### config.mk
export PLATFORM = asap7
export DESIGN_NAME = axis_stream_arbiter_flat
export DESIGN_NICKNAME = d
export VERILOG_FILES = /design/src/rtl/axis_stream_arbiter_if.sv /design/src/rtl/axis_stream_arbiter.sv /design/src/flat_wrapper.sv
export SDC_FILE = /design/constraint.sdc
export NUM_CORES = 1
export LEC_CHECK = 0
export BUFFER_PORTS_ARGS = -buffer_cell BUFx4_ASAP7_75t_R
export CORE_MARGIN = 1
export CORE_UTILIZATION = 51
export CORNER = BC
export CTS_CLUSTER_DIAMETER = 25
export CTS_CLUSTER_SIZE = 14
export DETAILED_ROUTE_END_ITERATION = 6
export GPL_ROUTABILITY_DRIVEN = 0
export PLACE_DENSITY = 0.82
export SYNTH_ARGS = -nofsm -noshare
export SYNTH_HDL_FRONTEND = slang
export SYNTH_SLANG_ARGS = --single-unit
### constraint.sdc
# times in ps, capacitances in fF
create_clock -name axis_aclk -period 260 [get_ports axis_aclk]
set_input_delay 52 -clock axis_aclk [delete_from_list [all_inputs] [get_ports axis_aclk]]
set_output_delay 52 -clock axis_aclk [all_outputs]
set_load 5 [all_outputs]
### src/rtl/axis_stream_arbiter_if.sv
// AXI-Stream bundle shared by the two requester ports and the forwarded
// output port of axis_stream_arbiter.
interface axis_stream_arbiter_if #(
    parameter int DATA_WIDTH = 32
);
    logic [DATA_WIDTH-1:0]   tdata;
    logic [DATA_WIDTH/8-1:0] tstrb;
    logic                    tvalid;
    logic                    tlast;
    logic                    tready;

    // The producer drives payload and valid, the consumer drives ready.
    modport master (output tdata, output tstrb, output tvalid, output tlast, input tready);
    modport slave  (input tdata, input tstrb, input tvalid, input tlast, output tready);
endinterface

### src/rtl/axis_stream_arbiter.sv
// Two-input packet-locked round-robin AXI-Stream arbiter with a one-stage
// registered output and per-port completed-packet counters.
module axis_stream_arbiter #(
    parameter int DATA_WIDTH = 32,
    parameter int CNT_WIDTH  = 16
) (
    input  logic                  axis_aclk,
    input  logic                  axis_areset,
    axis_stream_arbiter_if.slave  s00_axis,
    axis_stream_arbiter_if.slave  s01_axis,
    axis_stream_arbiter_if.master m00_axis,
    output logic [1:0]            grant,
    output logic [CNT_WIDTH-1:0]  pkt_count0,
    output logic [CNT_WIDTH-1:0]  pkt_count1
);

    typedef enum logic [1:0] {
        IDLE   = 2'd0,
        GRANT0 = 2'd1,
        GRANT1 = 2'd2
    } state_t;

    state_t                  state_q, state_d;
    logic                    last_served_q, last_served_d;
    logic [1:0]              grant_q, grant_d;
    logic [DATA_WIDTH-1:0]   tdata_q, tdata_d;
    logic [DATA_WIDTH/8-1:0] tstrb_q, tstrb_d;
    logic                    tvalid_q, tvalid_d;
    logic                    tlast_q, tlast_d;
    logic [CNT_WIDTH-1:0]    cnt0_q, cnt0_d;
    logic [CNT_WIDTH-1:0]    cnt1_q, cnt1_d;

    logic out_free;
    logic s0_ready, s1_ready;
    logic s0_hs, s1_hs;
    logic s0_last_hs, s1_last_hs;

    // The output register can take a new beat when empty or being drained.
    assign out_free   = ~tvalid_q | m00_axis.tready;
    assign s0_ready   = (state_q == GRANT0) & out_free;
    assign s1_ready   = (state_q == GRANT1) & out_free;
    assign s0_hs      = s0_ready & s00_axis.tvalid;
    assign s1_hs      = s1_ready & s01_axis.tvalid;
    assign s0_last_hs = s0_hs & s00_axis.tlast;
    assign s1_last_hs = s1_hs & s01_axis.tlast;

    assign s00_axis.tready = s0_ready;
    assign s01_axis.tready = s1_ready;

    assign m00_axis.tdata  = tdata_q;
    assign m00_axis.tstrb  = tstrb_q;
    assign m00_axis.tvalid = tvalid_q;
    assign m00_axis.tlast  = tlast_q;
    assign grant           = grant_q;
    assign pkt_count0      = cnt0_q;
    assign pkt_count1      = cnt1_q;

    // Arbitration: pick a requester in IDLE (ties go to the port not served
    // last) and hold it until its tlast beat is accepted.
    always_comb begin
        state_d       = state_q;
        last_served_d = last_served_q;
        case (state_q)
            IDLE: begin
                if (s00_axis.tvalid && s01_axis.tvalid) begin
                    state_d = last_served_q ? GRANT0 : GRANT1;
                end else if (s00_axis.tvalid) begin
                    state_d = GRANT0;
                end else if (s01_axis.tvalid) begin
                    state_d = GRANT1;
                end
            end
            GRANT0: begin
                if (s0_last_hs) begin
                    state_d       = IDLE;
                    last_served_d = 1'b0;
                end
            end
            GRANT1: begin
                if (s1_last_hs) begin
                    state_d       = IDLE;
                    last_served_d = 1'b1;
                end
            end
            default: state_d = IDLE;
        endcase
        grant_d = {state_d == GRANT1, state_d == GRANT0};
    end

    // Output stage: capture any accepted beat, otherwise empty on a drain.
    always_comb begin
        tdata_d  = tdata_q;
        tstrb_d  = tstrb_q;
        tvalid_d = tvalid_q;
        tlast_d  = tlast_q;
        if (s0_hs) begin
            tdata_d  = s00_axis.tdata;
            tstrb_d  = s00_axis.tstrb;
            tlast_d  = s00_axis.tlast;
            tvalid_d = 1'b1;
        end else if (s1_hs) begin
            tdata_d  = s01_axis.tdata;
            tstrb_d  = s01_axis.tstrb;
            tlast_d  = s01_axis.tlast;
            tvalid_d = 1'b1;
        end else if (m00_axis.tready) begin
            tvalid_d = 1'b0;
        end
    end

    // Packet counters count accepted tlast beats and wrap freely.
    always_comb begin
        cnt0_d = cnt0_q;
        cnt1_d = cnt1_q;
        if (s0_last_hs) cnt0_d = cnt0_q + 1'b1;
        if (s1_last_hs) cnt1_d = cnt1_q + 1'b1;
    end

    // All state registers; reset abandons any partial packet in flight.
    always_ff @(posedge axis_aclk or posedge axis_areset) begin
        if (axis_areset) begin
            state_q       <= IDLE;
            last_served_q <= 1'b1;
            grant_q       <= 2'b00;
            tdata_q       <= '0;
            tstrb_q       <= '0;
            tvalid_q      <= 1'b0;
            tlast_q       <= 1'b0;
            cnt0_q        <= '0;
            cnt1_q        <= '0;
        end else begin
            state_q       <= state_d;
            last_served_q <= last_served_d;
            grant_q       <= grant_d;
            tdata_q       <= tdata_d;
            tstrb_q       <= tstrb_d;
            tvalid_q      <= tvalid_d;
            tlast_q       <= tlast_d;
            cnt0_q        <= cnt0_d;
            cnt1_q        <= cnt1_d;
        end
    end

endmodule
### src/flat_wrapper.sv
// flat-port wrapper written by rule: the top's interface ports become plain ports
module axis_stream_arbiter_flat 
#(
    parameter int DATA_WIDTH = 32,
    parameter int CNT_WIDTH  = 16
)
  (axis_aclk, axis_areset, grant, pkt_count0, pkt_count1, s00_axis_tdata, s00_axis_tstrb, s00_axis_tvalid, s00_axis_tlast, s00_axis_tready, s01_axis_tdata, s01_axis_tstrb, s01_axis_tvalid, s01_axis_tlast, s01_axis_tready, m00_axis_tdata, m00_axis_tstrb, m00_axis_tvalid, m00_axis_tlast, m00_axis_tready);
  axis_stream_arbiter_if #(.DATA_WIDTH(DATA_WIDTH)) s00_axis_i ();
  axis_stream_arbiter_if #(.DATA_WIDTH(DATA_WIDTH)) s01_axis_i ();
  axis_stream_arbiter_if #(.DATA_WIDTH(DATA_WIDTH)) m00_axis_i ();
  input  logic axis_aclk;
  input  logic axis_areset;
  output logic [1:0] grant;
  output logic [CNT_WIDTH-1:0] pkt_count0;
  output logic [CNT_WIDTH-1:0] pkt_count1;
  input wire logic [$bits(s00_axis_i.tdata)-1:0] s00_axis_tdata;
  input wire logic [$bits(s00_axis_i.tstrb)-1:0] s00_axis_tstrb;
  input wire logic [$bits(s00_axis_i.tvalid)-1:0] s00_axis_tvalid;
  input wire logic [$bits(s00_axis_i.tlast)-1:0] s00_axis_tlast;
  output wire logic [$bits(s00_axis_i.tready)-1:0] s00_axis_tready;
  input wire logic [$bits(s01_axis_i.tdata)-1:0] s01_axis_tdata;
  input wire logic [$bits(s01_axis_i.tstrb)-1:0] s01_axis_tstrb;
  input wire logic [$bits(s01_axis_i.tvalid)-1:0] s01_axis_tvalid;
  input wire logic [$bits(s01_axis_i.tlast)-1:0] s01_axis_tlast;
  output wire logic [$bits(s01_axis_i.tready)-1:0] s01_axis_tready;
  output wire logic [$bits(m00_axis_i.tdata)-1:0] m00_axis_tdata;
  output wire logic [$bits(m00_axis_i.tstrb)-1:0] m00_axis_tstrb;
  output wire logic [$bits(m00_axis_i.tvalid)-1:0] m00_axis_tvalid;
  output wire logic [$bits(m00_axis_i.tlast)-1:0] m00_axis_tlast;
  input wire logic [$bits(m00_axis_i.tready)-1:0] m00_axis_tready;
  assign s00_axis_i.tdata = s00_axis_tdata;
  assign s00_axis_i.tstrb = s00_axis_tstrb;
  assign s00_axis_i.tvalid = s00_axis_tvalid;
  assign s00_axis_i.tlast = s00_axis_tlast;
  assign s00_axis_tready = s00_axis_i.tready;
  assign s01_axis_i.tdata = s01_axis_tdata;
  assign s01_axis_i.tstrb = s01_axis_tstrb;
  assign s01_axis_i.tvalid = s01_axis_tvalid;
  assign s01_axis_i.tlast = s01_axis_tlast;
  assign s01_axis_tready = s01_axis_i.tready;
  assign m00_axis_tdata = m00_axis_i.tdata;
  assign m00_axis_tstrb = m00_axis_i.tstrb;
  assign m00_axis_tvalid = m00_axis_i.tvalid;
  assign m00_axis_tlast = m00_axis_i.tlast;
  assign m00_axis_i.tready = m00_axis_tready;
  axis_stream_arbiter #(.DATA_WIDTH(DATA_WIDTH), .CNT_WIDTH(CNT_WIDTH)) u_core (.axis_aclk(axis_aclk), .axis_areset(axis_areset), .s00_axis(s00_axis_i), .s01_axis(s01_axis_i), .m00_axis(m00_axis_i), .grant(grant), .pkt_count0(pkt_count0), .pkt_count1(pkt_count1));
endmodule
### asap7_excerpts/config.mk
# From asap7/config.mk (excerpt)
# The design's config.mk overrides what is set with ?=.
export DONT_USE_CELLS          = *x1p*_ASAP7* *xp*_ASAP7*
export DONT_USE_CELLS          += SDF* ICG*
export PLACE_DENSITY ?= 0.60
export MIN_ROUTING_LAYER       ?= M2
export MIN_CLK_ROUTING_LAYER   ?= M4
export MAX_ROUTING_LAYER       ?= M7
### asap7_excerpts/tech.lef
# From asap7/lef/asap7_tech_1x_201209.lef (excerpt)
LAYER M2
  TYPE ROUTING ;
  DIRECTION HORIZONTAL ;
  WIDTH 0.018 ;
  PITCH 0.045 0.036 ;
END M2
LAYER M3
  TYPE ROUTING ;
  DIRECTION VERTICAL ;
  PITCH 0.036 ;
  WIDTH 0.018 ;
END M3
LAYER M4
  TYPE ROUTING ;
  DIRECTION HORIZONTAL ;
  PITCH 0.048 ;
  WIDTH 0.024 ;
END M4
LAYER M5
  TYPE ROUTING ;
  DIRECTION VERTICAL ;
  PITCH 0.048 ;
  WIDTH 0.024 ;
END M5
LAYER M6
  TYPE ROUTING ;
  DIRECTION HORIZONTAL ;
  PITCH 0.064 ;
  WIDTH 0.032 ;
END M6
LAYER M7
  TYPE ROUTING ;
  DIRECTION VERTICAL ;
  PITCH 0.064 ;
  WIDTH 0.032 ;
  TYPE ROUTING ;
  DIRECTION VERTICAL ;
END M7
# From asap7/lef/asap7sc7p5t_28_R_1x_220121a.lef (excerpt)
SITE asap7sc7p5t
  CLASS CORE ;
  SIZE 0.054 BY 0.270 ;
END asap7sc7p5t
### asap7_excerpts/setRC.tcl
# From asap7/setRC.tcl (excerpt)
# Resistance in kohm and capacitance in fF, per um of wire. Final timing uses extracted values instead.
set_layer_rc -layer M2 -resistance 4.62311E-02 -capacitance 1.84542E-01
set_layer_rc -layer M3 -resistance 3.63251E-02 -capacitance 1.53955E-01
set_layer_rc -layer M4 -resistance 2.03083E-02 -capacitance 1.89434E-01
set_layer_rc -layer M5 -resistance 1.93005E-02 -capacitance 1.71593E-01
set_layer_rc -layer M6 -resistance 1.18619E-02 -capacitance 1.76146E-01
set_layer_rc -layer M7 -resistance 1.25311E-02 -capacitance 1.47030E-01
set_wire_rc -signal -resistance 3.23151E-02 -capacitance 1.73323E-01
set_wire_rc -clock -resistance 5.13971E-02 -capacitance 1.44549E-01
### asap7_excerpts/cells.lib
/* An excerpt, not the whole library; the values are those that the flow read. Cells: for some kinds
   of gate, the type with the most total area after synthesis of run 1. Some cells of the worst
   setup path after layout of run 1 are included. Delay tables are given for some arcs of that path,
   cut to the rows and columns near its slews and loads. Units and nominal conditions, the same in
   each file, are given once. Everything else is left out. */
/* asap7/lib/NLDM/asap7sc7p5t_INVBUF_RVT_FF_nldm_220122.lib.gz */
library (asap7sc7p5t_INVBUF_RVT_FF_nldm_211120) {
  delay_model : table_lookup;
  capacitive_load_unit (1,ff);
  leakage_power_unit : "1pW";
  time_unit : "1ps";
  voltage_unit : "1V";
  nom_temperature : 0;
  nom_voltage : 0.77;
  operating_conditions (PVT_0P77V_0C) {
    process : 1;
    temperature : 0;
    voltage : 0.77;
  }
  lu_table_template (delay_template_7x7_x1) {
    variable_1 : input_net_transition;
    variable_2 : total_output_net_capacitance;
  }
  cell (BUFx4_ASAP7_75t_R) {
    area : 0.10206;
    pin (Y) {
      direction : output;
      function : "A";
      timing () {
        related_pin : "A";
        timing_sense : positive_unate;
        timing_type : combinational;
        cell_rise (delay_template_7x7_x1) {
          index_1 ("20, 40");
          index_2 ("2.88, 5.76");
          values ( \
            "22.6094, 25.2545", \
            "27.7883, 30.476" \
          );
        }
      }
    }
    pin (A) {
      direction : input;
      capacitance : 0.581966;
    }
  }
  cell (INVx1_ASAP7_75t_R) {
    area : 0.04374;
    leakage_power () {
      value : 32.6162;
    }
    pin (Y) {
      direction : output;
      function : "!A";
    }
    pin (A) {
      direction : input;
      capacitance : 0.683716;
    }
  }
  cell (INVx2_ASAP7_75t_R) {
    area : 0.05832;
    pin (Y) {
      direction : output;
      function : "!A";
      timing () {
        related_pin : "A";
        timing_sense : negative_unate;
        timing_type : combinational;
        cell_rise (delay_template_7x7_x1) {
          index_1 ("20, 40, 80, 160");
          index_2 ("2.88, 5.76");
          values ( \
            "11.2629, 15.8389", \
            "14.9511, 21.1601", \
            "20.1642, 28.4331", \
            "27.3995, 38.5863" \
          );
        }
      }
    }
    pin (A) {
      direction : input;
      capacitance : 1.32045;
    }
  }
}
/* asap7/lib/NLDM/asap7sc7p5t_OA_RVT_FF_nldm_211120.lib.gz */
library (asap7sc7p5t_OA_RVT_FF_nldm_211120) {
  cell (OA22x2_ASAP7_75t_R) {
    area : 0.1458;
    leakage_power () {
      value : 128.565;
    }
    pin (Y) {
      direction : output;
      function : "(A1 * B1) + (A1 * B2) + (A2 * B1) + (A2 * B2)";
    }
    pin (A1) {
      direction : input;
      capacitance : 0.610814;
    }
    pin (A2) {
      direction : input;
      capacitance : 0.649591;
    }
    pin (B1) {
      direction : input;
      capacitance : 0.563203;
    }
    pin (B2) {
      direction : input;
      capacitance : 0.618206;
    }
  }
}
/* asap7/lib/NLDM/asap7sc7p5t_SIMPLE_RVT_FF_nldm_211120.lib.gz */
library (asap7sc7p5t_SIMPLE_RVT_FF_nldm_250407) {
  lu_table_template (delay_template_7x7) {
    variable_1 : input_net_transition;
    variable_2 : total_output_net_capacitance;
  }
  cell (AND3x1_ASAP7_75t_R) {
    area : 0.08748;
    pin (Y) {
      direction : output;
      function : "(A * B * C)";
      timing () {
        related_pin : "B";
        timing_sense : positive_unate;
        timing_type : combinational;
        cell_rise (delay_template_7x7) {
          index_1 ("20, 40, 80");
          index_2 ("1.44, 2.88, 5.76");
          values ( \
            "22.1907, 26.653, 34.652", \
            "24.9614, 29.5257, 37.6974", \
            "28.9676, 33.5729, 41.7565" \
          );
        }
      }
    }
    pin (A) {
      direction : input;
      capacitance : 0.653322;
    }
    pin (B) {
      direction : input;
      capacitance : 0.612447;
    }
    pin (C) {
      direction : input;
      capacitance : 0.645417;
    }
  }
  cell (XNOR2x2_ASAP7_75t_R) {
    area : 0.16038;
    cell_leakage_power : 154.365;
    leakage_power () {
      value : 154.365;
    }
    pin (Y) {
      direction : output;
      function : "(A * B) + (!A * !B)";
    }
    pin (A) {
      direction : input;
      capacitance : 1.08224;
    }
    pin (B) {
      direction : input;
      capacitance : 1.01434;
    }
  }
}
/* asap7/lib/NLDM/asap7sc7p5t_SEQ_RVT_FF_nldm_220123.lib */
library (asap7sc7p5t_SEQ_RVT_FF_nldm_220123) {
  lu_table_template (delay_template_7x7) {
    variable_1 : input_net_transition;
    variable_2 : total_output_net_capacitance;
  }
  cell (DFFASRHQNx1_ASAP7_75t_R) {
    area : 0.37908;
    leakage_power () {
      value : 190.671;
    }
    pin (QN) {
      direction : output;
      function : "IQN";
      timing () {
        related_pin : "CLK";
        timing_sense : non_unate;
        timing_type : rising_edge;
        cell_fall (delay_template_7x7) {
          index_1 ("20, 40");
          index_2 ("2.88, 5.76, 11.52");
          values ( \
            "51.0991, 60.73, 76.2625", \
            "55.2367, 64.8754, 80.4174" \
          );
        }
      }
    }
    pin (CLK) {
      direction : input;
      capacitance : 0.503152;
    }
    pin (D) {
      direction : input;
      capacitance : 0.623429;
    }
    pin (RESETN) {
      direction : input;
      capacitance : 0.802909;
    }
    pin (SETN) {
      direction : input;
      capacitance : 1.16446;
    }
    ff (IQN,IQNN) {
      clear : "!SETN";
      clocked_on : "CLK";
      next_state : "!D";
      preset : "!RESETN";
    }
  }
}
## Word-level counts from Yosys, hierarchy flattened

Cells that the tools add are included.

| storage, ports and cells | value |
|---|---|
| bits in registers | 75 |
| input port bits | 79 |
| output and inout port bits | 74 |
| logic and storage cells | 50 |

| operators by class | value |
|---|---|
| add/sub/neg operators | 2 |
| eq/ne operators | 6 |
| mux-type cells | 19 |
| bitwise operators | 8 |
| reduce and logical (&&, ||, !) cells | 6 |

Operators with widths:

| cell | number |
|---|---|
| $mux 32 | 2 |
| $add 16x1->16 const B | 2 |
| $mux 2 | 6 |
| $mux 4 | 2 |
| $mux 1 | 7 |
| $and 1x1->1 | 6 |
| $pmux 2 s3 | 1 |
| $eq 2x1->1 const B | 2 |
| $eq 2x2->1 const B | 2 |
| $ne 2x1->1 const B | 2 |
| $reduce_bool 2->1 | 2 |
| $reduce_and 3->1 | 1 |
| $reduce_bool 3->1 | 1 |
| $logic_not 2->1 | 1 |
| $pmux 1 s2 | 1 |
| $logic_and 1x1->1 | 1 |
| $not 1->1 | 1 |
| $or 1x1->1 | 1 |

## Depth between registers and ports, before layout

Gate-level depths: netlist of run 1.

| logic depth | value |
|---|---|
| depth in word-level cells | 8 |
| mapped depth | 6 |
| depth with buffers taken out | 4 |

## Worst setup path before layout of run 1

Ideal clock, no wire load.

| timing | value |
|---|---|
| path type | flip-flop to flip-flop |
| start point | register u_core.grant[1] (netlist name) |
| end point | register u_core.tdata_q[16] (netlist: u_core.m00_axis.tdata[16]) |
| setup time | 14.7 ps |
| arrival | 179.1 ps |
| data required time | 245.3 ps |
| path slack | 66.3 ps |
| cell stages (with the launch flop) | 7 |
| buffers on the path | 2 |
| clock period less this slack | 193.7 ps |
| cells stage by stage | DFFASRHQNx1 -> INVx2 -> AND4x1 -> BUFx3 -> BUFx3 -> AO21x1 -> OA22x2 |

RTL lines:

| element | line | RTL |
|---|---|---|
| to (signal assigned) | axis_stream_arbiter.sv:135 | `tdata_q <= tdata_d;` |
| to (decl) | axis_stream_arbiter.sv:26 | `logic [DATA_WIDTH-1:0] tdata_q, tdata_d;` |

## The excerpt's cells in the synthesized netlist of run 1

Cells by type:

| cell | number | area (µm²) |
|---|---|---|
| DFFASRHQNx1 | 73 | 27.673 |
| OA22x2 | 35 | 5.103 |
| XNOR2x2 | 22 | 3.528 |
| INVx1 | 74 | 3.237 |
| INVx2 | 2 | 0.117 |
| AND3x1 | 1 | 0.087 |
| types not in the excerpt (22) | 166 | 15.790 |
| all cells | 373 | 55.535 |

## Worst setup path after layout of run 1, arc by arc

Extracted parasitics: loads include the wires, and delays are computed at the effective capacitance, not at the whole load.

| launch | value |
|---|---|
| path type | flip-flop to output port |
| clock arrival at the launching flip-flop | 46.5 ps |

Arc by arc:

| cell | timing arc | edge in and out | wire delay to the input (ps) | input slew (ps) | fanout | load capacitance (fF) | arc delay (ps) | output arrival (ps) |
|---|---|---|---|---|---|---|---|---|
| DFFASRHQNx1 | CLK to QN | rise to fall | 0.0 | 27.4 | 6 | 5.18 | 59.7 | 106.2 |
| INVx2 | A to Y | fall to rise | 1.2 | 40.3 | 6 | 4.05 | 17.4 | 124.8 |
| AND3x1 | B to Y | rise to rise | 0.2 | 22.3 | 3 | 2.65 | 26.2 | 151.2 |
| BUFx4 | A to Y | rise to rise | 0.1 | 21.2 | 1 | 5.62 | 25.1 | 176.4 |

| end of the path | value |
|---|---|
| arrival | 177.2 ps |
| data required time | 208.0 ps |
| path slack | 30.8 ps |

==> out/qor.csv, run 1 <==
stage,metric,value,unit
critical_path,reg2reg setup slack,44,ps
grt,GR Util All Layers,10.1,%
clock_tree,Root Buffer,BUFx2,
synthesis,Yosys top cell area share,49.8,%
floorplanning,die area,155,µm²
power_and_ir_drop,combinational power share,54.0,%
route,Routed Antenna Nets,0,
route,vias per cell,6.22,
synthesis,Yosys top cell by area,DFFASRHQNx1,
grt,largest net degree at the start of global routing,37,
power_and_ir_drop,VDD IR max,14.8,mV
critical_path,CP Depth,3,
job,Max-Cap Viols,0,
synthesis,"Cell Area, Synth",55.5,µm²
critical_path,reg2reg path depth,4,
cells_and_area,Area Growth Syn to Fin,39.4,%
timing,"Hold Vio Cnt, Final",0,
synthesis,post-synthesis sequential area ratio,49.8,%
route,Routed WL,1250,µm
timing,fmax,4360,MHz
synthesis,most frequent cell after synthesis,INVx1,
floorplanning,Ports,153,
floorplanning,Die H,12.4,µm
clock_tree,CTS Buf Count,9,
critical_path,Worst Path Required,208,ps
cells_and_area,nets,674,
grt,vias in the first global route,4246,
critical_path,crit path from,u_core.grant[0],
clock_tree,clk buf depth,2,
power_and_ir_drop,pwr dens,29700,mW/mm²
cells_and_area,n_diodes,0,
grt,first-pass GRT wire length,1990,µm
synthesis,distinct cell type count after synthesis,28,
timing,Worst Tran Pin Value,127,ps
critical_path,R2R Path Start,u_core.m00_axis.tvalid,
floorplanning,total core area,106,µm²
clock_tree,post-CTS setup buffers,0,
critical_path,worst-path fanout max,6,
power_and_ir_drop,leakage power,40.2,nW
critical_path,CP top delay family,flip-flops,
clock_tree,Clock Latency Late Sink,48,ps
critical_path,FF-to-FF End,u_core.pkt_count0[4],
floorplanning,Initial Util,52.2,%
route,via count,4205,
synthesis,Area contributors post-synth,"DFFASRHQNx1, OA22x2, XNOR2x2",
run_status,status,"finished, final reports clean",
route,Routed wire per std cell,1.85,µm
power_and_ir_drop,Psw,907,µW
clock_tree,Clock Pin Slew Worst Setup and Hold Paths,28,ps
critical_path,CP endpoint,s00_axis_tready,
critical_path,WS Path Type,flop to output port,
power_and_ir_drop,P_int,1.40,mW
timing,post-route minimum period,229,ps
timing,Slew headroom,60.4,%
critical_path,crit-path cells,INVx2 > AND3x1 > BUFx4,
clock_tree,H-tree lvl count,3,
floorplanning,# rows,38,
critical_path,CP arrival,177,ps
synthesis,Post-Syn Instances,373,
critical_path,Slowest Stage Delay on Critical Path,60,ps
critical_path,WP buf/inv,2,
synthesis,Commonest cells post-synth,"INVx1, DFFASRHQNx1, NOR2x1",
route,Iter 0 DRT Violations,120,
critical_path,Critical Path Start Type,flop,
route,router iterations before antenna repair,3,
power_and_ir_drop,Reg power frac,33.3,%
place,placed wire-length estimate,964,µm
timing,period utilization,88.2,%
timing,Sum Neg Setup Slack,0,ps
power_and_ir_drop,Net Sw Frac,39.4,%
timing,setup ws final,30.8,ps
clock_tree,"Hold-fix buffers, CTS",0,
critical_path,Critical-path top delay cell,DFFASRHQNx1,
place,Setup WS pre-CTS,33.3,ps
synthesis,syn avg cell area,0.149,µm²
synthesis,"FF+latch count, synth",73,
clock_tree,post-CTS sizing,0,
timing,# setup viols final,0,
synthesis,ys async rst share,100,%
grt,GRT overflow,0,
cells_and_area,share of cells above drive strength 1,41.3,%
synthesis,Syn. warnings,1,
place,Port Buffers,152,
critical_path,Worst Setup End Kind,output port,
power_and_ir_drop,Clock Power Share,12.8,%
synthesis,dominant synthesized flop cell,DFFASRHQNx1,
clock_tree,CTS sink count,73,
clock_tree,TritonCTS clock tree,built,
hold_path,Hold WC Path Type,input pin to flop,
timing,Max Slew Vio Count,0,
timing,RSZ-0062 raised after global routing,false,
timing,clk_skew,3.95,ps
route,DRC Markers,0,
floorplanning,die width,12.4,µm
worst min path at each step:
| stage | from | endpoint | slack (ps) | depth (start not counted) |
|---|---|---|---|---|
| 6_report | s00_axis_tdata[11] | u_core.m00_axis.tdata[11] | 21 | 2 |
| 5_1_grt | s00_axis_tdata[9] | u_core.m00_axis.tdata[9] | 15 | 2 |
| 4_1_cts | s00_axis_tdata[7] | u_core.m00_axis.tdata[7] | 20 | 2 |
| 3_5_place_dp | u_core.last_served_q | u_core.last_served_q | 42 | 1 |
| 3_3_place_gp | u_core.last_served_q | u_core.last_served_q | 41 | 1 |
| 2_1_floorplan | u_core.last_served_q | u_core.last_served_q | 39 | 1 |
metal layers:
layer / vias up / GRT usage (%) / wire length (µm)
M2: 2218 / 20.5 / 388
M6: 0 / 0 / 0
M5: 0 / 5.63 / 122
M7: - / 0 / 0
M1: 1594 / - / -
M4: 113 / 4.21 / 152
M3: 280 / 19.9 / 590
sequential cells by signal, summed over array words and instances (netlist names):
name / count
u_core.m00_axis.tlast: 1
u_core.last_served_q: 1
u_core.grant: 2
u_core.m00_axis.tvalid: 1
u_core.pkt_count1: 16
u_core.m00_axis.tdata: 32
u_core.pkt_count0: 16
u_core.m00_axis.tstrb: 4
logic make-up after synthesis:
| kind of cell | count (synthesis) | share of synthesized area, % |
|---|---|---|
| buf+inv | 96 | 8.85 |
| other cells | 1 | 0.0788 |
| xor+xnor | 28 | 8.24 |
| simple gates | 93 | 15.7 |
| compound gates | 82 | 17.3 |
| flops | 73 | 49.8 |
layout make-up:
class,count,area [µm²]
Tap cell,76,2.22
Timing Repair Buffer,159,16.4
Multi-Input combinational cell,203,22.9
Clock buffer,13,1.47
Inverter,76,3.37
Clock inverter,3,0.233
Sequential cell,73,27.7
Tie cell,73,3.19
Fill cell,556,28.9
through the flow:
stage                     hold WS (ps)  utilization (%)  cells  instance area [µm²]  total power, mW
final                             20.6             72.8    676                 77.4             2.30
after global routing              15.5             72.8    676                 77.4             2.38
after CTS                         19.6             72.8    676                 77.4             2.31
after detailed placement          41.8             71.2    660                 75.7             2.03
after global placement            41.0             71.2    660                 75.7             2.01
after floorplan                   39.2                -    445                 58.7             1.64
placed cells by master (no fill, tap or decap), drive strengths merged:
cell type / instances
NOR2: 37
AND2: 5
AOI211: 1
AND3: 1
BUF: 172
OA22: 35
OR4: 11
NAND2: 3
INV: 79
AO21: 36
OA21: 1
OAI21: 5
AO221: 1
OR5: 12
DFFASRHQN: 73
TIEHI: 73
OR2: 4
OA211: 1
AOI21: 1
AO32: 1
OR3: 18
XNOR2: 28
AND4: 2
power by group through the flow:
stage	clock network [mW]	registers, mW	logic (mW)
2_1_floorplan	0	0.752	0.888
3_3_place_gp	0	0.775	1.24
3_5_place_dp	0	0.778	1.25
4_1_cts	0.296	0.766	1.25
5_1_grt	0.309	0.778	1.29
6_report	0.294	0.766	1.24
worst register-to-register path, stage by stage (launching register included):
cell and delay [ps]:
DFFASRHQNx1 52, NOR2x1 23, OR5x1 64, OR3x4 44, XNOR2x2 22
Power figures use the tool's default switching activity.
==> run 2: changes to the inputs <==
Settings changed: BUFFER_PORTS_ARGS -buffer_cell BUFx4_ASAP7_75t_R to default, CORE_UTILIZATION 51 to 60, DONT_BUFFER_PORTS from default to 1, PLACE_DENSITY 0.82 to 0.79.
==> run 2 against run 1 <==
Utilization is 4.7 points lower. Routed wire length is 13% lower. Global-route usage is 0.32 points lower. Largest cell class unchanged. Largest power group unchanged.
==> out/qor.csv, run 2 (same netlist as run 1, synthesis figures left out) <==
stage,metric,value,unit,change
clock_tree,Clock Latency Late Sink,48,ps,about the same
power_and_ir_drop,leakage power,27.9,nW,-31%
power_and_ir_drop,Clock Power Share,12.5,%,-0.3 points
timing,fmax,4410,MHz,+1.1%
critical_path,WS Path Type,flop to output port,,
floorplanning,Ports,153,,unchanged
power_and_ir_drop,total power,1.93,mW,-16%
route,via count,3614,,-14%
cells_and_area,n_diodes,0,,unchanged
job,Max-Cap Viols,0,,unchanged
critical_path,Critical-path top delay cell,DFFASRHQNx1,,
clock_tree,TritonCTS clock tree,built,,
timing,Worst Tran Pin Value,113,ps,-14.0 ps
route,Iter 0 DRT Violations,78,,-35%
cells_and_area,Area Growth Syn to Fin,10.7,%,
critical_path,Worst Path Required,208,ps,about the same
critical_path,reg2reg path depth,4,,unchanged
clock_tree,"Hold-fix buffers, CTS",0,,unchanged
route,top sig layer,M5,,
hold_path,Hold WC Path Type,input pin to asynchronous set/reset pin,,
cells_and_area,Seq. cell area,27.7,µm²,unchanged
cells_and_area,share of cells above drive strength 1,21.6,%,-20 points
place,Port Buffers,0,,-100%
timing,Sum Neg Setup Slack,0,ps,unchanged
timing,RSZ-0062 raised after global routing,false,,
power_and_ir_drop,pwr dens,31400,mW/mm²,+5.7%
route,DRT M2 WL,348,µm,-10%
cells_and_area,most frequent cells in the layout,"INVx1, DFFASRHQNx1, TIEHIx1, NOR2x1, AO21x1",,
cells_and_area,max FFs per register,32,,unchanged
timing,"Hold Vio Cnt, Final",0,,unchanged
run_status,status,"finished, final reports clean",,
timing,post-route minimum period,227,ps,-2.57 ps
place,Setup WS pre-CTS,40.1,ps,+6.80 ps
route,wire length on M3,471,µm,-20%
timing,# setup viols final,0,,unchanged
route,Routed wire per std cell,2.10,µm,+13%
critical_path,worst-path fanout max,6,,unchanged
timing,setup ws final,33.4,ps,+2.57 ps
route,Routed Antenna Nets,0,,unchanged
critical_path,FF-to-FF End,u_core.pkt_count0[4],,
timing,Max Slew Vio Count,0,,unchanged
critical_path,R2R Path Start,u_core.grant[1],,
clock_tree,post-CTS sizing,0,,unchanged
critical_path,crit-path cells,INVx2 > AND3x1,,
clock_tree,Root Buffer,BUFx2,,
floorplanning,Initial Util,61.5,%,+9.3 points
timing,period utilization,87.2,%,-0.99 points
route,router iterations before antenna repair,4,,+1
power_and_ir_drop,P_int,1.08,mW,-23%
critical_path,reg2reg setup slack,37,ps,-6 ps
grt,GRT overflow,0,,unchanged
critical_path,Worst Setup End Kind,output port,,
route,DRC Markers,0,,unchanged
clock_tree,H-tree lvl count,3,,unchanged
floorplanning,# rows,35,,-7.9%
route,Routed WL,1090,µm,-13%
floorplanning,die area,135,µm²,-13%
clock_tree,clk buf depth,2,,unchanged
power_and_ir_drop,Psw,858,µW,-5.4%
critical_path,CP arrival,175,ps,-3 ps
critical_path,Slowest Stage Delay on Critical Path,59,ps,about the same
grt,largest net degree at the start of global routing,36,,-2.7%
clock_tree,CTS Buf Count,9,,unchanged
cells_and_area,fill cell count,472,,-15%
floorplanning,total core area,90.3,µm²,-15%
place,placed wire-length estimate,842,µm,-13%
critical_path,crit path from,u_core.grant[0],,
route,WL M4,171,µm,+13%
critical_path,Critical Path Start Type,flop,,
clock_tree,CTS sink count,73,,unchanged
clock_tree,post-CTS setup buffers,0,,unchanged
timing,Slew headroom,64.7,%,+4.4 points
power_and_ir_drop,Net Sw Frac,44.4,%,+5.0 points
timing,clk_skew,5.66,ps,+1.71 ps
cells_and_area,footprint of the multi-input gates,22.9,µm²,unchanged
grt,GR Util All Layers,9.83,%,-0.32 points
grt,vias in the first global route,3465,,-18%
power_and_ir_drop,Reg power frac,39.7,%,+6.4 points
route,vias per cell,6.96,,+12%
power_and_ir_drop,VDD IR max,9.00,mV,-39%
grt,first-pass GRT wire length,1710,µm,-14%
floorplanning,die width,11.6,µm,-6.6%
clock_tree,Clock Pin Slew Worst Setup and Hold Paths,30,ps,about the same
cells_and_area,nets,524,,-22%
floorplanning,Die H,11.6,µm,-6.6%
power_and_ir_drop,combinational power share,47.8,%,-6.2 points
-- run 2: changes by cell type in the layout (fill, tap and decap cells not counted), sizes merged --
cell  change
INV       +1
BUF     -152
-- run 2: how the worst max path moves through the flow --
| stage | slack [ps] | cells after the start | end |
|---|---|---|---|
| after floorplan | 16 | 1 | u_core.last_served_q |
| after global placement | 45 | 4 | u_core.pkt_count0[4] |
| after detailed placement | 40 | 4 | u_core.pkt_count0[4] |
| after CTS | 34 | 2 | s00_axis_tready |
| after global routing | 29 | 3 | s01_axis_tready |
| final | 33 | 2 | s00_axis_tready |
-- run 2: routing by layer --
layer	global-route usage (%)	vias to the layer above
M1	-	1292
M6	0	0
M3	18.1	321
M5	5.17	0
M7	0	-
M2	21.0	1905
M4	4.85	96
-- run 2: power groups by stage --
stage / registers, mW / clock network, mW / logic [mW]
after global routing: 0.778 / 0.257 / 0.964
after floorplan: 0.752 / 0 / 0.888
final: 0.767 / 0.242 / 0.925
after global placement: 0.774 / 0 / 0.918
after CTS: 0.767 / 0.245 / 0.931
after detailed placement: 0.779 / 0 / 0.929
-- run 2: critical path, delay by kind of cell, from the launching register on --
kind          cells  cell delay, ps
simple gates      1              41
flops             1              59
buf+inv           1              25
-- run 2: final cells by class --
| type | count | share of cell area (%) |
|---|---|---|
| sequential | 73 | 45.0 |
| inverter | 76 | 5.48 |
| tie | 73 | 5.19 |
| clock inverter | 4 | 0.545 |
| clock buffer | 11 | 1.64 |
| timing repair buffer | 9 | 1.56 |
| tap | 70 | 3.32 |
| multi-input combinational | 203 | 37.3 |
-- run 2: through the flow --
step / utilization [%] / hold slack [ps] / std cells / area [µm²]
after global routing: 68.1 / 0.166 / 519 / 61.5
after CTS: 68.1 / 4.05 / 519 / 61.5
final: 68.1 / 1.80 / 519 / 61.5
after floorplan: - / 39.2 / 445 / 58.7
after detailed placement: 66.6 / 41.3 / 504 / 60.2
after global placement: 66.6 / 40.9 / 504 / 60.2
==> run 3: changes to the inputs <==
Settings changed: CORE_UTILIZATION 60 to 25, HOLD_SLACK_MARGIN from default to 12.0, PLACE_DENSITY 0.79 to 0.42.
Clock period 260 ps to 230 ps, I/O delays scaled along.
==> run 3 against run 2 <==
First-iteration DRC count is 7.7% lower. Global-route usage is 4.1 points lower. Flip-flop and latch count stayed put. Clock-buffer cell count is 4 higher. Final area is 13% higher. Hold slack better by 14 ps. Die area is 110% higher. Sequential power is 12% higher. Total power is 29% higher. Via count is 8.8% higher. Critical path type unchanged. Largest power group unchanged.
==> out/qor.csv, run 3 (same netlist as run 1, synthesis figures left out) <==
stage,metric,value,unit,change
route,Routed WL,1330,µm,+22%
cells_and_area,design area,69.6,µm²,+13%
place,Port Buffers,0,,unchanged
cells_and_area,max FFs per register,32,,unchanged
hold_path,hold path startpoint,s01_axis_tvalid,,
power_and_ir_drop,Reg power frac,34.3,%,-5.4 points
route,router iterations before antenna repair,4,,unchanged
timing,RSZ-0062 raised after global routing,false,,
grt,largest net degree at the start of global routing,40,,+11%
clock_tree,clk buf depth,2,,unchanged
critical_path,R2R Path Start,u_core.grant[1],,
clock_tree,Clock Latency Late Sink,47,ps,about the same
clock_tree,Root Buffer,BUFx4,,
floorplanning,total core area,217,µm²,+140%
grt,GRT overflow,0,,unchanged
floorplanning,Initial Util,25.6,%,-36 points
power_and_ir_drop,Net Sw Frac,40.8,%,-3.6 points
power_and_ir_drop,VDD IR max,6.33,mV,-30%
power_and_ir_drop,pwr dens,35900,mW/mm²,+14%
critical_path,reg2reg setup slack,16,ps,-21 ps
floorplanning,# rows,54,,+54%
timing,clk_skew,3.11,ps,-2.56 ps
critical_path,WS Path Type,flop to output port,,
clock_tree,TritonCTS clock tree,built,,
cells_and_area,n_diodes,0,,unchanged
timing,Slew headroom,66.3,%,+1.5 points
critical_path,Worst Path Required,184,ps,-24 ps
clock_tree,CTS sink count,73,,unchanged
cells_and_area,share of cells above drive strength 1,34.2,%,+13 points
route,Routed wire per std cell,2.06,µm,-1.7%
grt,GR Util All Layers,5.70,%,-4.1 points
timing,"Hold Vio Cnt, Final",0,,unchanged
critical_path,CP arrival,175,ps,about the same
job,Max-Cap Viols,0,,unchanged
route,DRC Markers,0,,unchanged
timing,# setup viols final,0,,unchanged
cells_and_area,final core occ,32.1,%,-36 points
floorplanning,die width,16.9,µm,+45%
clock_tree,CTS Buf Count,9,,unchanged
hold_path,Hold WC Path Type,input pin to flop,,
power_and_ir_drop,P_int,1.48,mW,+38%
hold_path,Hold Path Cell Cnt,2,,
route,vias per cell,6.12,,-12%
cells_and_area,nets,609,,+16%
route,Routed Antenna Nets,0,,unchanged
timing,Max Slew Vio Count,0,,unchanged
place,DP Cell Count,547,,+8.5%
floorplanning,Ports,153,,unchanged
critical_path,reg2reg path depth,6,,+2
floorplanning,die area,286,µm²,+110%
cells_and_area,Area Growth Syn to Fin,25.3,%,
place,Area after DPL,61.9,µm²,+2.9%
route,Iter 0 DRT Violations,72,,-7.7%
power_and_ir_drop,combinational power share,51.4,%,+3.6 points
run_status,status,"finished, final reports clean",,
power_and_ir_drop,Psw,1.02,mW,+19%
critical_path,crit path from,u_core.grant[0],,
place,placed wire-length estimate,977,µm,+16%
cells_and_area,most frequent cells in the layout,"BUFx2, INVx1, DFFASRHQNx1, TIEHIx1, NOR2x1",,
timing,Worst Tran Pin Value,108,ps,-4.94 ps
critical_path,Critical Path Start Type,flop,,
timing,Sum Neg Setup Slack,0,ps,unchanged
floorplanning,Die H,16.9,µm,+45%
critical_path,Worst Setup End Kind,output port,,
grt,first-pass GRT wire length,2030,µm,+19%
timing,fmax,4530,MHz,
cells_and_area,"Cell Count, Final, Fillers Out",643,,+24%
critical_path,worst-path fanout max,6,,unchanged
power_and_ir_drop,leakage power,32.6,nW,+17%
clock_tree,H-tree lvl count,3,,unchanged
power_and_ir_drop,Clock Power Share,14.3,%,+1.8 points
cells_and_area,"commonest non-fill, non-tap cell in the layout",BUFx2,,
clock_tree,Clock Pin Slew Worst Setup and Hold Paths,17,ps,-13 ps
grt,vias in the first global route,3910,,+13%
timing,period utilization,96.1,%,
timing,post-route minimum period,221,ps,
route,via count,3932,,+8.8%
## run 3: changes by cell type in the layout (fill, tap and decap cells not counted)
cell and delta:
INVx4 -3, BUFx2 +73, BUFx3 +3, BUFx8 -1, BUFx4 +9, BUFx6f +3
BUFx12 +2
## run 3: what timing repair did
item                                    CTS  global route
endpoints found under the hold margin    66             1
endpoints found under the setup margin    0             1
gates resized for setup                   0             0
setup buffers                             0             1
hold buffers                             78             1
## run 3: final cells by class
type                            count  area [µm²]
Tie cell                           73        3.19
Tap cell                          108        3.15
Multi-Input combinational cell    203        22.9
Sequential cell                    73        27.7
Timing Repair Buffer               94        7.42
Inverter                           76        3.37
Clock inverter                      1      0.0729
Clock buffer                       15        1.78
Fill cell                        1065         147
## run 3: routing by layer
metal / vias up / global-route usage, % / wire length [µm]
M1: 1461 / - / -
M2: 2104 / 11.5 / 483
M3: 265 / 10.6 / 574
M4: 102 / 3.31 / 160
M5: 0 / 2.79 / 108
M6: 0 / 0 / 0
M7: - / 0 / 0
## run 3: final timing paths
kind,end
min,u_core.grant[1]
max reg2reg,u_core.m00_axis.tdata[6]
min in group asynchronous,u_core.pkt_count0[13]
max in group asynchronous,u_core.grant[1]
max,s00_axis_tready
min reg2reg,u_core.last_served_q
## run 3: power by group through the flow
| stage | Combinational, mW | Sequential (mW) | Clock [mW] |
|---|---|---|---|
| global route | 1.35 | 0.870 | 0.381 |
| CTS | 1.29 | 0.858 | 0.369 |
| global placement | 1.09 | 0.869 | 0 |
| finish | 1.28 | 0.857 | 0.357 |
| floorplan | 1.00 | 0.848 | 0 |
| detailed placement | 1.09 | 0.870 | 0 |
## run 3: worst max-delay path, stage by stage, from the launching register on
cell and delay, ps:
DFFASRHQNx1 56, INVx2 25, AND3x1 26, BUFx3 20
## run 3: through the flow
step | worst slack [ps] | hold WS (ps) | power [mW]
after floorplan | 36.3 | 39.2 | 1.85
after global placement | 29.4 | 42.4 | 1.96
after detailed placement | 28.2 | 41.8 | 1.96
after CTS | 4.53 | 12.2 | 2.52
after global routing | 0.663 | 13.3 | 2.60
final | 9.04 | 16.0 | 2.50
